**config.mk**
```make
export PLATFORM = ihp-sg13g2
export DESIGN_NAME = wave_mem_loader_flat
export DESIGN_NICKNAME = d
export VERILOG_FILES = /design/src/rtl/wave_mem_loader_if.sv /design/src/rtl/wave_mem_loader.sv /design/src/flat_wrapper.sv
export SDC_FILE = /design/constraint.sdc
export NUM_CORES = 1
export LEC_CHECK = 0
export ABC_CLOCK_PERIOD_IN_PS = 1700
export BUFFER_PORTS_ARGS = -buffer_cell sg13g2_buf_2
export CAP_MARGIN = 20
export CELL_PAD_IN_SITES_DETAIL_PLACEMENT = 0
export CELL_PAD_IN_SITES_GLOBAL_PLACEMENT = 1
export CORE_UTILIZATION = 30
export CTS_CLUSTER_DIAMETER = 200
export CTS_CLUSTER_SIZE = 6
export DETAILED_ROUTE_END_ITERATION = 16
export GPL_ROUTABILITY_DRIVEN = 0
export PLACE_DENSITY_LB_ADDON = 0.1
export SYNTH_ARGS = -nofsm -noshare
export SYNTH_HDL_FRONTEND = slang
export SYNTH_SLANG_ARGS = --single-unit
export TNS_END_PERCENT = 10
```
**constraint.sdc**
```tcl
create_clock -name clk_in -period 1.7 [get_ports clk_in]
set_clock_uncertainty 0.05 [all_clocks]
set_input_delay 0.085 -clock clk_in [delete_from_list [all_inputs] [get_ports clk_in]]
set_output_delay 0.085 -clock clk_in [all_outputs]
set_load 0.03 [all_outputs]
```
**src/rtl/wave_mem_loader_if.sv**
```systemverilog
// Byte-stream and wave-memory write bus for the wave memory loader.
//   byte_data_in/byte_valid_in/byte_ready_out : host byte stream (valid/ready)
//   mem_write_addr_out/data_out/en_out        : wave memory write port
// slave  : loader side (consumes bytes, drives memory writes)
// master : host/memory side
interface wave_mem_loader_if #(
    parameter int unsigned ADDR_W = 5
);
    logic [7:0]        byte_data_in;
    logic              byte_valid_in;
    logic              byte_ready_out;
    logic [ADDR_W-1:0] mem_write_addr_out;
    logic [3:0]        mem_write_data_out;
    logic              mem_write_en_out;

    modport slave (
        input  byte_data_in,
        input  byte_valid_in,
        output byte_ready_out,
        output mem_write_addr_out,
        output mem_write_data_out,
        output mem_write_en_out
    );

    modport master (
        output byte_data_in,
        output byte_valid_in,
        input  byte_ready_out,
        input  mem_write_addr_out,
        input  mem_write_data_out,
        input  mem_write_en_out
    );
endinterface

```
**src/rtl/wave_mem_loader.sv**
```systemverilog
// Wave memory loader: unpacks host bytes into 4-bit samples and writes them
// sequentially into the tone generator's wave memory from a base address.
// Ports:
//   clk_in, reset_in (sync, active-high)
//   load_start_in, load_base_in, load_count_in : load request (sampled in IDLE)
//   busy_out, done_out                         : load status (registered)
//   bus (slave modport)                        : byte stream + memory write port
module wave_mem_loader #(
    parameter int unsigned ADDR_W   = 5,
    parameter bit          HI_FIRST = 1'b1
) (
    input  logic              clk_in,
    input  logic              reset_in,
    input  logic              load_start_in,
    input  logic [ADDR_W-1:0] load_base_in,
    input  logic [ADDR_W:0]   load_count_in,
    output logic              busy_out,
    output logic              done_out,
    wave_mem_loader_if.slave  bus
);
    localparam int unsigned DEPTH = 1 << ADDR_W;
    localparam int unsigned CNT_W = ADDR_W + 1;

    typedef enum logic [2:0] {
        IDLE      = 3'd0,
        WAIT_BYTE = 3'd1,
        WR_A      = 3'd2,
        WR_B      = 3'd3,
        FINISH    = 3'd4
    } state_t;

    state_t            state_q, state_d;
    logic [ADDR_W-1:0] addr_r, addr_d;
    logic [CNT_W-1:0]  remain_r, remain_d;
    logic [7:0]        byte_r, byte_d;
    logic [ADDR_W-1:0] wr_addr_q, wr_addr_d;
    logic [3:0]        wr_data_q, wr_data_d;
    logic              wr_en_q, wr_en_d;
    logic              ready_q, ready_d;
    logic              busy_q, busy_d;
    logic              done_q, done_d;
    logic [CNT_W-1:0]  eff_count_c;

    // Zero or oversized counts mean "fill the whole table".
    always_comb begin
        eff_count_c = load_count_in;
        if (load_count_in == '0 || load_count_in > CNT_W'(DEPTH)) begin
            eff_count_c = CNT_W'(DEPTH);
        end
    end

    // Next-state, datapath and registered-output precompute.
    // Outputs are computed for the state being entered so they appear in it.
    always_comb begin
        state_d   = state_q;
        addr_d    = addr_r;
        remain_d  = remain_r;
        byte_d    = byte_r;
        wr_addr_d = wr_addr_q;
        wr_data_d = wr_data_q;
        wr_en_d   = 1'b0;

        case (state_q)
            IDLE: begin
                if (load_start_in) begin
                    state_d  = WAIT_BYTE;
                    addr_d   = load_base_in;
                    remain_d = eff_count_c;
                end
            end
            WAIT_BYTE: begin
                if (bus.byte_valid_in && ready_q) begin
                    state_d = WR_A;
                    byte_d  = bus.byte_data_in;
                end
            end
            WR_A:    state_d = (remain_r == '0) ? FINISH : WR_B;
            WR_B:    state_d = (remain_r == '0) ? FINISH : WAIT_BYTE;
            FINISH:  state_d = IDLE;
            default: state_d = IDLE;
        endcase

        // Write issue: the first nibble comes straight from the accepted byte.
        if (state_d == WR_A) begin
            wr_en_d   = 1'b1;
            wr_addr_d = addr_r;
            wr_data_d = HI_FIRST ? bus.byte_data_in[7:4] : bus.byte_data_in[3:0];
            addr_d    = addr_r + ADDR_W'(1);
            remain_d  = remain_r - CNT_W'(1);
        end else if (state_d == WR_B) begin
            wr_en_d   = 1'b1;
            wr_addr_d = addr_r;
            wr_data_d = HI_FIRST ? byte_r[3:0] : byte_r[7:4];
            addr_d    = addr_r + ADDR_W'(1);
            remain_d  = remain_r - CNT_W'(1);
        end

        ready_d = (state_d == WAIT_BYTE);
        busy_d  = (state_d == WAIT_BYTE) || (state_d == WR_A) || (state_d == WR_B);
        done_d  = (state_d == FINISH);
    end

    // State, datapath and output registers.
    always_ff @(posedge clk_in) begin
        if (reset_in) begin
            state_q   <= IDLE;
            addr_r    <= '0;
            remain_r  <= '0;
            byte_r    <= '0;
            wr_addr_q <= '0;
            wr_data_q <= '0;
            wr_en_q   <= 1'b0;
            ready_q   <= 1'b0;
            busy_q    <= 1'b0;
            done_q    <= 1'b0;
        end else begin
            state_q   <= state_d;
            addr_r    <= addr_d;
            remain_r  <= remain_d;
            byte_r    <= byte_d;
            wr_addr_q <= wr_addr_d;
            wr_data_q <= wr_data_d;
            wr_en_q   <= wr_en_d;
            ready_q   <= ready_d;
            busy_q    <= busy_d;
            done_q    <= done_d;
        end
    end

    assign bus.byte_ready_out     = ready_q;
    assign bus.mem_write_addr_out = wr_addr_q;
    assign bus.mem_write_data_out = wr_data_q;
    assign bus.mem_write_en_out   = wr_en_q;
    assign busy_out               = busy_q;
    assign done_out               = done_q;
endmodule

```
**src/flat_wrapper.sv**
```systemverilog
// flat-port wrapper written by rule: the top's interface ports become plain ports
module wave_mem_loader_flat 
#(
    parameter int unsigned ADDR_W   = 5,
    parameter bit          HI_FIRST = 1'b1
)
  (clk_in, reset_in, load_start_in, load_base_in, load_count_in, busy_out, done_out, bus_byte_data_in, bus_byte_valid_in, bus_byte_ready_out, bus_mem_write_addr_out, bus_mem_write_data_out, bus_mem_write_en_out);
  wave_mem_loader_if #(.ADDR_W(ADDR_W)) bus_i ();
  input  logic clk_in;
  input  logic reset_in;
  input  logic load_start_in;
  input  logic [ADDR_W-1:0] load_base_in;
  input  logic [ADDR_W:0] load_count_in;
  output logic busy_out;
  output logic done_out;
  input wire logic [$bits(bus_i.byte_data_in)-1:0] bus_byte_data_in;
  input wire logic [$bits(bus_i.byte_valid_in)-1:0] bus_byte_valid_in;
  output wire logic [$bits(bus_i.byte_ready_out)-1:0] bus_byte_ready_out;
  output wire logic [$bits(bus_i.mem_write_addr_out)-1:0] bus_mem_write_addr_out;
  output wire logic [$bits(bus_i.mem_write_data_out)-1:0] bus_mem_write_data_out;
  output wire logic [$bits(bus_i.mem_write_en_out)-1:0] bus_mem_write_en_out;
  assign bus_i.byte_data_in = bus_byte_data_in;
  assign bus_i.byte_valid_in = bus_byte_valid_in;
  assign bus_byte_ready_out = bus_i.byte_ready_out;
  assign bus_mem_write_addr_out = bus_i.mem_write_addr_out;
  assign bus_mem_write_data_out = bus_i.mem_write_data_out;
  assign bus_mem_write_en_out = bus_i.mem_write_en_out;
  wave_mem_loader #(.ADDR_W(ADDR_W), .HI_FIRST(HI_FIRST)) u_core (.clk_in(clk_in), .reset_in(reset_in), .load_start_in(load_start_in), .load_base_in(load_base_in), .load_count_in(load_count_in), .busy_out(busy_out), .done_out(done_out), .bus(bus_i));
endmodule
```
==> run_results.csv, run 1 <==
group,metric,value,unit
status,status,"complete, no violations",
synthesis,ys_seq_area_share,50.8,%
power,vdd_ir_drop_max,3.29,mV
grt,grt-ovfl-total,0,
grt,grt_pass1_vias,1529,
final_layout,design_area,3570,sq um
final_layout,nets,287,
synthesis,yosysUniqueCellTypes,28,
floorplanning,die_y,132,microns
worst_setup_path,worstPathRequired,1.74,ns
grt,grt_pass1_wl,9150,microns
grt,grt_max_degree,9,
clock_tree,cts_tree,"built",
sta,fin_crit,1.52,ns
worst_setup_path,crit_fanout,7,
grt,grt_antenna_before_repair,0,
clock_tree,clk_latency,0.22,ns
clock_tree,clkTransAtPathRegs,0.04,ns
synthesis,netlist_area,2800,sq um
floorplanning,fp.coreArea,9070,sq um
placement,port_buffers,35,
sta,worst_pin_slew,0.318,ns
synthesis,postSynthAreaPerCell,15.6,sq um
sta,fin_crit_sh,89.4,%
detailed_routing,drt_iter0_drc,81,
worst_setup_path,critical_path_arrival,1.57,ns
sta,report.final.hold_viol_count,0,
floorplanning,taps,0,
worst_setup_path,crit_top_cell,"a21oi_1",
detailed_routing,viasPerCell,5.34,
synthesis,syn_inst,179,
final_layout,diodes,0,
sta,grt_setup_unrepaired,"false",
flow_run,cap_violations,0,
worst_setup_path,end_kind,"flop",
synthesis,yosysWarnings,1,
final_layout,drive_gt1_share,18.1,%
min_path,min_path_type,"primary input to flop",
sta,drv_slew,0,
final_layout,syn_to_final_growth,27.8,%
detailed_routing,dr_total_vias,1416,
floorplanning,dieArea,17300,sq um
final_layout,final_util,39.4,%
worst_setup_path,crit_chain,"or4_1 > or3_1 > a21oi_1 > buf_1 > nand2_1 > a21oi_1",
clock_tree,cts.htree.levels,3,
sta,setup_violations,0,
detailed_routing,detail-route-antenna-nets,0,
placement,place_area,3350,sq um
detailed_routing,wirelength,5630,microns
clock_tree,cts.sinks,29,
floorplanning,initial_utilization,30.8,%
power,power_density,428,nW/um^2
sta,max_clock_freq,658,MHz
clock_tree,cts_resized,0,
final_layout,fillers,609,
grt,track_usage,4.88,%
detailed_routing,drc_errors,0,
clock_tree,numCtsBuffers,9,
floorplanning,io_pins,36,
power,leakagePower,351,nW
floorplanning,die_x,132,microns
worst_setup_path,crit_path_max_incr_delay,0.30,ns
placement,dp_hpwl,4460,microns
clock_tree,cts_root_buf,"buf_4",
worst_setup_path,start_kind,"flop",
worst_setup_path,critPathSlowestCell,"or4_1",
floorplanning,rows,25,
worst_setup_path,setup.worst_path.class,"flop to flop",
clock_tree,ctsLongestPathBuffers,2,
synthesis,synth-seq-cells,29,
detailed_routing,detail_route.wl_per_cell,21.2,microns
sta,max_slew_margin,87.3,%
sta,fin_tns_setup,0,ns
sta,drv_fanout,0,
detailed_routing,dr.pass1.iters,4,
==> report_power, final <==
part,switching (W),internal (W),total [W]
combinational,0.000101,0.0000708,0.000171
sequential,0.0000205,0.000968,0.000989
clock,0.000169,0.000198,0.000368
total,0.000290,0.00124,0.00153
==> cell families (layout without fill, tap and decap cells) <==
kind of cell    after synthesis  count (layout)  share of synthesized area (%)
flops                        29              29                           50.8
mux                           1               1                          0.649
simple gates                 83              83                           25.9
other cells                   1              29                          0.259
buf+inv                      17              75                           4.54
compound gates               48              48                           17.8
==> worst max-delay path, delay by kind of cell, from the launching register on <==
| family | cells | cell delay [ns] |
|---|---|---|
| compound gates | 2 | 0.34 |
| buf+inv | 1 | 0.21 |
| flops | 1 | 0.22 |
| simple gates | 3 | 0.57 |
==> Yosys cell counts (all sizes together) <==
cell	count	area, sq um
dfrbpq	29	1420
nand3	2	18.1
buf	9	83.5
nand2b	2	23.6
nor3	10	98.0
a21o	3	38.1
nand4	2	21.8
nor2	15	112
and2	7	63.5
o21ai	8	72.6
and3	4	50.8
or4	1	14.5
nor2b	4	36.3
nand2	30	218
tiehi	1	7.26
nor4	2	21.8
a22oi	5	54.2
mux2	1	18.1
inv	8	43.5
a21oi	24	218
a221oi	8	116
or2	1	9.07
or3	3	38.1
==> what timing repair did <==
action                    4_1_cts  5_1_grt
hold endpoints to repair        5        0
setup buffers                   0        0
hold buffers                    5        0
==> routing by layer <==
metal   track usage, %  wire (microns)
Metal5               0               0
Metal4          0.0273              79
Metal3            8.31            2690
Metal2            11.6            2860
==> stage by stage <==
step	std cells	worst slack [ns]	hold slack [ns]	total power (W)
2_1_floorplan	207	0.456	0.145	0.00110
3_3_place_gp	248	0.250	0.220	0.00117
3_5_place_dp	248	0.210	0.212	0.00116
4_1_cts	265	0.188	0.0300	0.00154
5_1_grt	265	0.0670	0.0323	0.00160
6_report	265	0.180	0.0442	0.00153
==> sequential cells by signal (all words and copies together), names as in the netlist <==
| signal | cells |
|---|---|
| u_core.bus.mem_write_addr_out | 5 |
| u_core.busy_out | 1 |
| u_core.bus.mem_write_data_out | 4 |
| u_core.remain_r | 6 |
| u_core.bus.byte_ready_out | 1 |
| u_core.byte_r | 4 |
| u_core.addr_r | 5 |
| u_core.state_q | 3 |
==> final timing paths <==
path / start / endpoint / slack [ns] / depth (start not counted)
setup reg to reg: u_core.remain_r[0]$_SDFFE_PP0P_ / u_core.bus.mem_write_addr_out[0]$_SDFFE_PP0P_ / 0.18 / 6
hold / removal: load_count_in[3] / u_core.remain_r[3]$_SDFFE_PP0P_ / 0.04 / 3
setup / recovery: u_core.remain_r[0]$_SDFFE_PP0P_ / u_core.bus.mem_write_addr_out[0]$_SDFFE_PP0P_ / 0.18 / 6
hold reg to reg: u_core.bus.mem_write_addr_out[1]$_SDFFE_PP0P_ / u_core.bus.mem_write_addr_out[1]$_SDFFE_PP0P_ / 0.24 / 2
==> final cells by class <==
cell class | instances | area (sq um) | share of cell area, %
Clock inverter | 3 | 16.3 | 0.457
Timing Repair Buffer | 55 | 510 | 14.3
Sequential cell | 29 | 1420 | 39.7
Clock buffer | 9 | 131 | 3.65
Multi-Input combinational cell | 132 | 1240 | 34.8
Inverter | 8 | 43.5 | 1.22
Tie cell | 29 | 210 | 5.89
==> cells in the final DEF (no fill, tap or decap), types with 3 or more instances in the layout <==
cell / Yosys / routed
dfrbpq_1: 29 / 29
o21ai_1: 8 / 8
nor3_1: 9 / 9
and3_1: 4 / 4
buf_1: 5 / 14
buf_2: 2 / 36
and2_1: 7 / 7
a221oi_1: 8 / 8
buf_4: 2 / 9
nor2_1: 14 / 14
a22oi_1: 5 / 5
inv_1: 8 / 11
nor2b_1: 4 / 4
nand2_1: 30 / 30
a21o_1: 3 / 3
dlygate4sd3_1: 0 / 5
or3_1: 3 / 3
a21oi_1: 24 / 24
tiehi: 1 / 29
Note: power is estimated with default switching activity, not from simulation.
==> inputs of run 2 (changes only) <==
--- a/config.mk
+++ b/config.mk
@@ -5,7 +5,7 @@
 export SDC_FILE = /design/constraint.sdc
 export NUM_CORES = 1
 export LEC_CHECK = 0
-export ABC_CLOCK_PERIOD_IN_PS = 1700
+export ABC_CLOCK_PERIOD_IN_PS = 1300
 export BUFFER_PORTS_ARGS = -buffer_cell sg13g2_buf_2
 export CAP_MARGIN = 20
 export CELL_PAD_IN_SITES_DETAIL_PLACEMENT = 0
==> constraint.sdc (replaced) <==
create_clock -name clk_in -period 1.3 [get_ports clk_in]
set_clock_uncertainty 0.05 [all_clocks]
set_input_delay 0.065 -clock clk_in [delete_from_list [all_inputs] [get_ports clk_in]]
set_output_delay 0.065 -clock clk_in [all_outputs]
set_load 0.03 [all_outputs]
==> run 2 against run 1 <==
Against the previous run: sequential cell count unchanged; largest power group unchanged; highest routed layer unchanged; sequential power grew 30%; clock power up 30%; sequential share of layout area is 1.9 points lower; worst setup slack lost 0.11 ns; critical path type unchanged; critical path depth is 2 higher; largest cell class unchanged; routed wire length grew 5.5%.
==> run_results.csv, run 2 (same netlist as run 1, synthesis figures left out) <==
group,metric,value,unit
worst_setup_path,start_kind,"flop",
flow_run,cap_violations,0,
floorplanning,die_x,132,microns
power,p_total,0.00202,W
final_layout,largest_register_ffs,6,
sta,grt_setup_unrepaired,"true",
clock_tree,cts.htree.levels,3,
placement,port_buffers,35,
clock_tree,clkTransAtPathRegs,0.04,ns
worst_setup_path,crit_fanout,3,
sta,setup_violations,0,
final_layout,nets,302,
status,status,"complete, no violations",
detailed_routing,wl_metal4,27,microns
final_layout,final_common_cell,"buf_2",
sta,fin_crit_sh,94.7,%
final_layout,diodes,0,
power,vdd_ir_drop_max,4.41,mV
floorplanning,fp.coreArea,9070,sq um
worst_setup_path,crit_start,"u_core.remain_r[1]$_SDFFE_PP0P_",
grt,grt_max_degree,9,
detailed_routing,viasPerCell,5.34,
detailed_routing,dr_wl_metal3,2800,microns
final_layout,syn_to_final_growth,34.6,%
sta,holdWs,0.0322,ns
final_layout,regArea,1420,sq um
clock_tree,cts_root_buf,"buf_4",
min_path,hold_depth,3,
floorplanning,die_y,132,microns
placement,pre_cts_ws,-0.0400,ns
floorplanning,taps,0,
min_path,min_path_type,"primary input to flop",
clock_tree,clk_latency,0.22,ns
min_path,worstHoldStart,"load_base_in[0]",
final_layout,fillers,597,
worst_setup_path,critical_path_arrival,1.28,ns
detailed_routing,wirelength,5940,microns
grt,grt_pass1_vias,1585,
detailed_routing,dr_total_vias,1495,
worst_setup_path,r2r_end,"u_core.remain_r[3]$_SDFFE_PP0P_",
detailed_routing,drt_iter0_drc,58,
grt,grt_antenna_before_repair,0,
worst_setup_path,r2r_start,"u_core.remain_r[1]$_SDFFE_PP0P_",
grt,grt_pass1_wl,9540,microns
worst_setup_path,end_kind,"flop",
worst_setup_path,worstPathRequired,1.35,ns
clock_tree,cts.sinks,29,
floorplanning,rows,25,
sta,fin_ws,0.0691,ns
sta,max_clock_freq,812,MHz
sta,fin_crit,1.23,ns
power,power_density,538,nW/um^2
min_path,hold_end,"u_core.addr_r[0]$_SDFFE_PP0P_",
final_layout,drive_gt1_share,24.6,%
detailed_routing,detail-route-antenna-nets,0,
placement,dp_hpwl,4730,microns
floorplanning,dieArea,17300,sq um
floorplanning,initial_utilization,30.8,%
worst_setup_path,r2r_cells,8,
sta,fin_tns_setup,0,ns
sta,report.final.hold_viol_count,0,
grt,grt-ovfl-total,0,
detailed_routing,wl_metal2,3110,microns
clock_tree,numCtsBuffers,9,
sta,drv_slew,0,
final_layout,largest_register,"u_core.remain_r",
detailed_routing,drc_errors,0,
sta,worst_pin_slew,0.178,ns
clock_tree,ctsLongestPathBuffers,2,
power,leakagePower,344,nW
final_layout,final_cell_mix,"buf_2 (46), nand2_1 (30), tiehi (29)",
grt,track_usage,5.11,%
sta,max_slew_margin,92.9,%
detailed_routing,detail_route.wl_per_cell,21.2,microns
detailed_routing,dr.pass1.iters,4,
floorplanning,io_pins,36,
worst_setup_path,setup.worst_path.class,"flop to flop",
clock_tree,cts_tree,"built",
sta,drv_fanout,0,
final_layout,multi_input_area,1280,sq um
worst_setup_path,ff2ff_setup_slack,0.07,ns
run 2: layer usage:
layer	part of all wire, %	global-route usage [%]
Metal5	0	0
Metal3	47	8.72
Metal4	0.45	0
Metal2	52	12.1
run 2: how the worst max path moves through the flow:
stage                                            endpoint  slack (ns)  depth (start not counted)
after floorplan             u_core.addr_r[2]$_SDFFE_PP0P_        0.06                          6
after global placement      u_core.addr_r[2]$_SDFFE_PP0P_       -0.04                          7
after detailed placement    u_core.addr_r[2]$_SDFFE_PP0P_       -0.04                          7
after CTS                   u_core.addr_r[2]$_SDFFE_PP0P_        0.01                          7
after global routing      u_core.remain_r[2]$_SDFFE_PP0P_       -0.06                          7
final                     u_core.remain_r[3]$_SDFFE_PP0P_        0.07                          8
run 2: report_power, final:
part / internal [W] / total [W] / switching, W
Clock: 0.000259 / 0.000480 / 0.000221
Combinational: 0.000110 / 0.000255 / 0.000145
Sequential: 0.00127 / 0.00129 / 0.0000220
run 2: area by class of cell:
cell class	instances	share of cell area, %
Clock buffer	9	3.47
Sequential cell	29	37.8
Clock inverter	3	0.434
Tie cell	29	5.59
Multi-Input combinational cell	132	33.9
Timing Repair Buffer	70	17.5
Inverter	8	1.20
run 2: repair_timing:
action                                 4_1_cts  5_1_grt
hold buffers                                 5        0
endpoints found under the hold margin        5        0
pin swaps                                    1        9
gates resized for setup                      1       19
setup buffers                                1        5
setup endpoints to repair                    3       20
run 2: through the flow:
stage / utilization [%] / cell area [sq um] / cells
floorplan: - / 3000 / 207
global placement: 37.7 / 3420 / 257
detailed placement: 37.7 / 3420 / 257
CTS: 40.3 / 3660 / 275
global route: 41.5 / 3760 / 280
finish: 41.5 / 3760 / 280
run 2: critical path: stages, from the launching register on:
cell and delay, ns:
dfrbpq_1 0.18, or4_1 0.24, nor3_2 0.12, o21ai_1 0.10, buf_2 0.10, buf_8 0.08, buf_1 0.07, a21o_1 0.12
a21oi_2 0.06
==> inputs of run 3 (changes only) <==
--- a/config.mk
+++ b/config.mk
@@ -10,6 +10,7 @@
 export CAP_MARGIN = 20
 export CELL_PAD_IN_SITES_DETAIL_PLACEMENT = 0
 export CELL_PAD_IN_SITES_GLOBAL_PLACEMENT = 1
+export CORE_ASPECT_RATIO = 1.1
 export CORE_UTILIZATION = 30
 export CTS_CLUSTER_DIAMETER = 200
 export CTS_CLUSTER_SIZE = 6
==> run 3 against run 2 <==
Against the previous run: cell count decreased by 0.71%; combinational power decreased by 2%; sequential cell count unchanged; critical path type unchanged; highest routed layer unchanged.
==> run_results.csv, run 3 (same netlist as run 1, synthesis figures left out) <==
group,metric,value,unit
status,status,"complete, no violations",
power,p_comb_share,12.4,%
worst_setup_path,start_kind,"flop",
worst_setup_path,critical_path_arrival,1.30,ns
floorplanning,rows,26,
placement,port_buffers,35,
clock_tree,cts.sinks,29,
sta,max_clock_freq,798,MHz
placement,post-place-cells,260,
grt,grt-ovfl-total,0,
sta,drv_fanout,0,
final_layout,syn_to_final_growth,32.9,%
power,power_density,543,nW/um^2
grt,grt_max_degree,9,
power,clkPwrFrac,23.9,%
flow_run,cap_violations,0,
detailed_routing,detail_route.wl_per_cell,21.1,microns
detailed_routing,drt_iter0_drc,72,
floorplanning,io_pins,36,
power,p_int,0.00163,W
min_path,worstHoldStart,"load_count_in[3]",
clock_tree,cts_tree,"built",
final_layout,multi_input_area,1240,sq um
sta,fin_crit,1.25,ns
detailed_routing,dr_total_vias,1488,
grt,grt_antenna_before_repair,0,
detailed_routing,detail-route-antenna-nets,0,
final_layout,nets,300,
worst_setup_path,setup.worst_path.class,"flop to flop",
sta,grt_setup_unrepaired,"true",
power,leakagePower,341,nW
floorplanning,die_x,127,microns
detailed_routing,wirelength,5860,microns
power,vdd_ir_drop_max,4.09,mV
final_layout,final_cell_mix,"buf_2 (40), nand2_1 (30), dfrbpq_1 (29), tiehi (29), a21oi_1 (24)",
placement,dp_hpwl,4760,microns
sta,fin_ws,0.0462,ns
sta,worst_pin_slew,0.209,ns
placement,pre_cts_ws,0.0458,ns
final_layout,fin_cells,278,
detailed_routing,viasPerCell,5.35,
floorplanning,dieArea,17300,sq um
final_layout,regArea,1420,sq um
clock_tree,clkTransAtPathRegs,0.04,ns
clock_tree,cts.htree.levels,3,
clock_tree,cts_root_buf,"buf_4",
clock_tree,numCtsBuffers,9,
worst_setup_path,end_kind,"flop",
final_layout,largest_register,"u_core.remain_r",
final_layout,fillers,602,
power,p_seq_share,63.7,%
power,p_sw,0.000385,W
floorplanning,initial_utilization,31.1,%
clock_tree,postCtsSetupRepairBufs,0,
sta,max_slew_margin,91.7,%
clock_tree,ctsLongestPathBuffers,2,
floorplanning,fp.coreArea,9010,sq um
grt,track_usage,5.21,%
min_path,min_path_type,"primary input to flop",
sta,report.final.hold_viol_count,0,
worst_setup_path,r2r_start,"u_core.remain_r[3]$_SDFFE_PP0P_",
worst_setup_path,crit_fanout,6,
sta,fin_crit_sh,96.4,%
final_layout,largest_register_ffs,6,
grt,grt_pass1_vias,1574,
grt,grt_pass1_wl,9500,microns
worst_setup_path,crit_start,"u_core.remain_r[3]$_SDFFE_PP0P_",
final_layout,final_common_cell,"buf_2",
clock_tree,clk_latency,0.22,ns
sta,fin_tns_setup,0,ns
detailed_routing,drc_errors,0,
final_layout,diodes,0,
power,swShare,19.1,%
floorplanning,taps,0,
worst_setup_path,worstPathRequired,1.35,ns
sta,drv_slew,0,
floorplanning,die_y,136,microns
detailed_routing,dr.pass1.iters,4,
sta,setup_violations,0,
final_layout,drive_gt1_share,19.8,%
==> run 3: layer usage <==
layer	up-vias	part of all wire, %	wire, microns	global-route usage [%]
Metal1	820	-	-	-
Metal2	651	53	3100	12.9
Metal3	17	45	2660	8.48
Metal5	-	0	0	0
Metal4	0	1.8	105	0
==> run 3: critical path: stages, from the launching register on <==
cell      delay (ns)
dfrbpq_1        0.18
or4_1           0.24
or3_1           0.17
a21oi_1         0.19
buf_1           0.16
o21ai_1         0.07
a21oi_1         0.07
==> run 3: final cells by class <==
cell class                      instances  area share [%]
Clock inverter                          3           0.439
Tie cell                               29            5.66
Inverter                                8            1.22
Clock buffer                            9            3.51
Multi-Input combinational cell        132            33.4
Sequential cell                        29            38.2
Timing Repair Buffer                   68            17.6
==> run 3: path summary, 6_finish.rpt <==
path | to | slack, ns | depth (start not counted)
setup / recovery | u_core.remain_r[5]$_SDFFE_PP0P_ | 0.05 | 6
hold / removal | u_core.remain_r[3]$_SDFFE_PP0P_ | 0.02 | 3
setup reg to reg | u_core.remain_r[5]$_SDFFE_PP0P_ | 0.05 | 6
hold reg to reg | u_core.bus.mem_write_addr_out[3]$_SDFFE_PP0P_ | 0.24 | 2
==> run 3: timing repair <==
action                                  in CTS  in global routing
hold endpoints to repair                     6                  0
hold buffers                                 6                  0
resized for setup                            0                  3
endpoints found under the setup margin       0                 16
==> run 3: metrics by stage <==
stage | util [%] | hold WS, ns | area, sq um | total power [W]
4_1_cts | 41.2 | 0.0000225 | 3710 | 0.00205
2_1_floorplan | - | 0.125 | 3000 | 0.00144
6_report | 41.3 | 0.0184 | 3720 | 0.00202
3_3_place_gp | 38.5 | 0.190 | 3470 | 0.00154
5_1_grt | 41.3 | 0.00728 | 3720 | 0.00212
3_5_place_dp | 38.5 | 0.191 | 3470 | 0.00154
==> run 3: power groups by stage <==
| stage | Combinational [W] | Sequential (W) | Clock, W |
|---|---|---|---|
| after floorplan | 0.000131 | 0.00131 | 0 |
| after global placement | 0.000242 | 0.00130 | 0 |
| after detailed placement | 0.000239 | 0.00130 | 0 |
| after CTS | 0.000250 | 0.00129 | 0.000509 |
| after global routing | 0.000280 | 0.00129 | 0.000550 |
| final | 0.000250 | 0.00129 | 0.000483 |
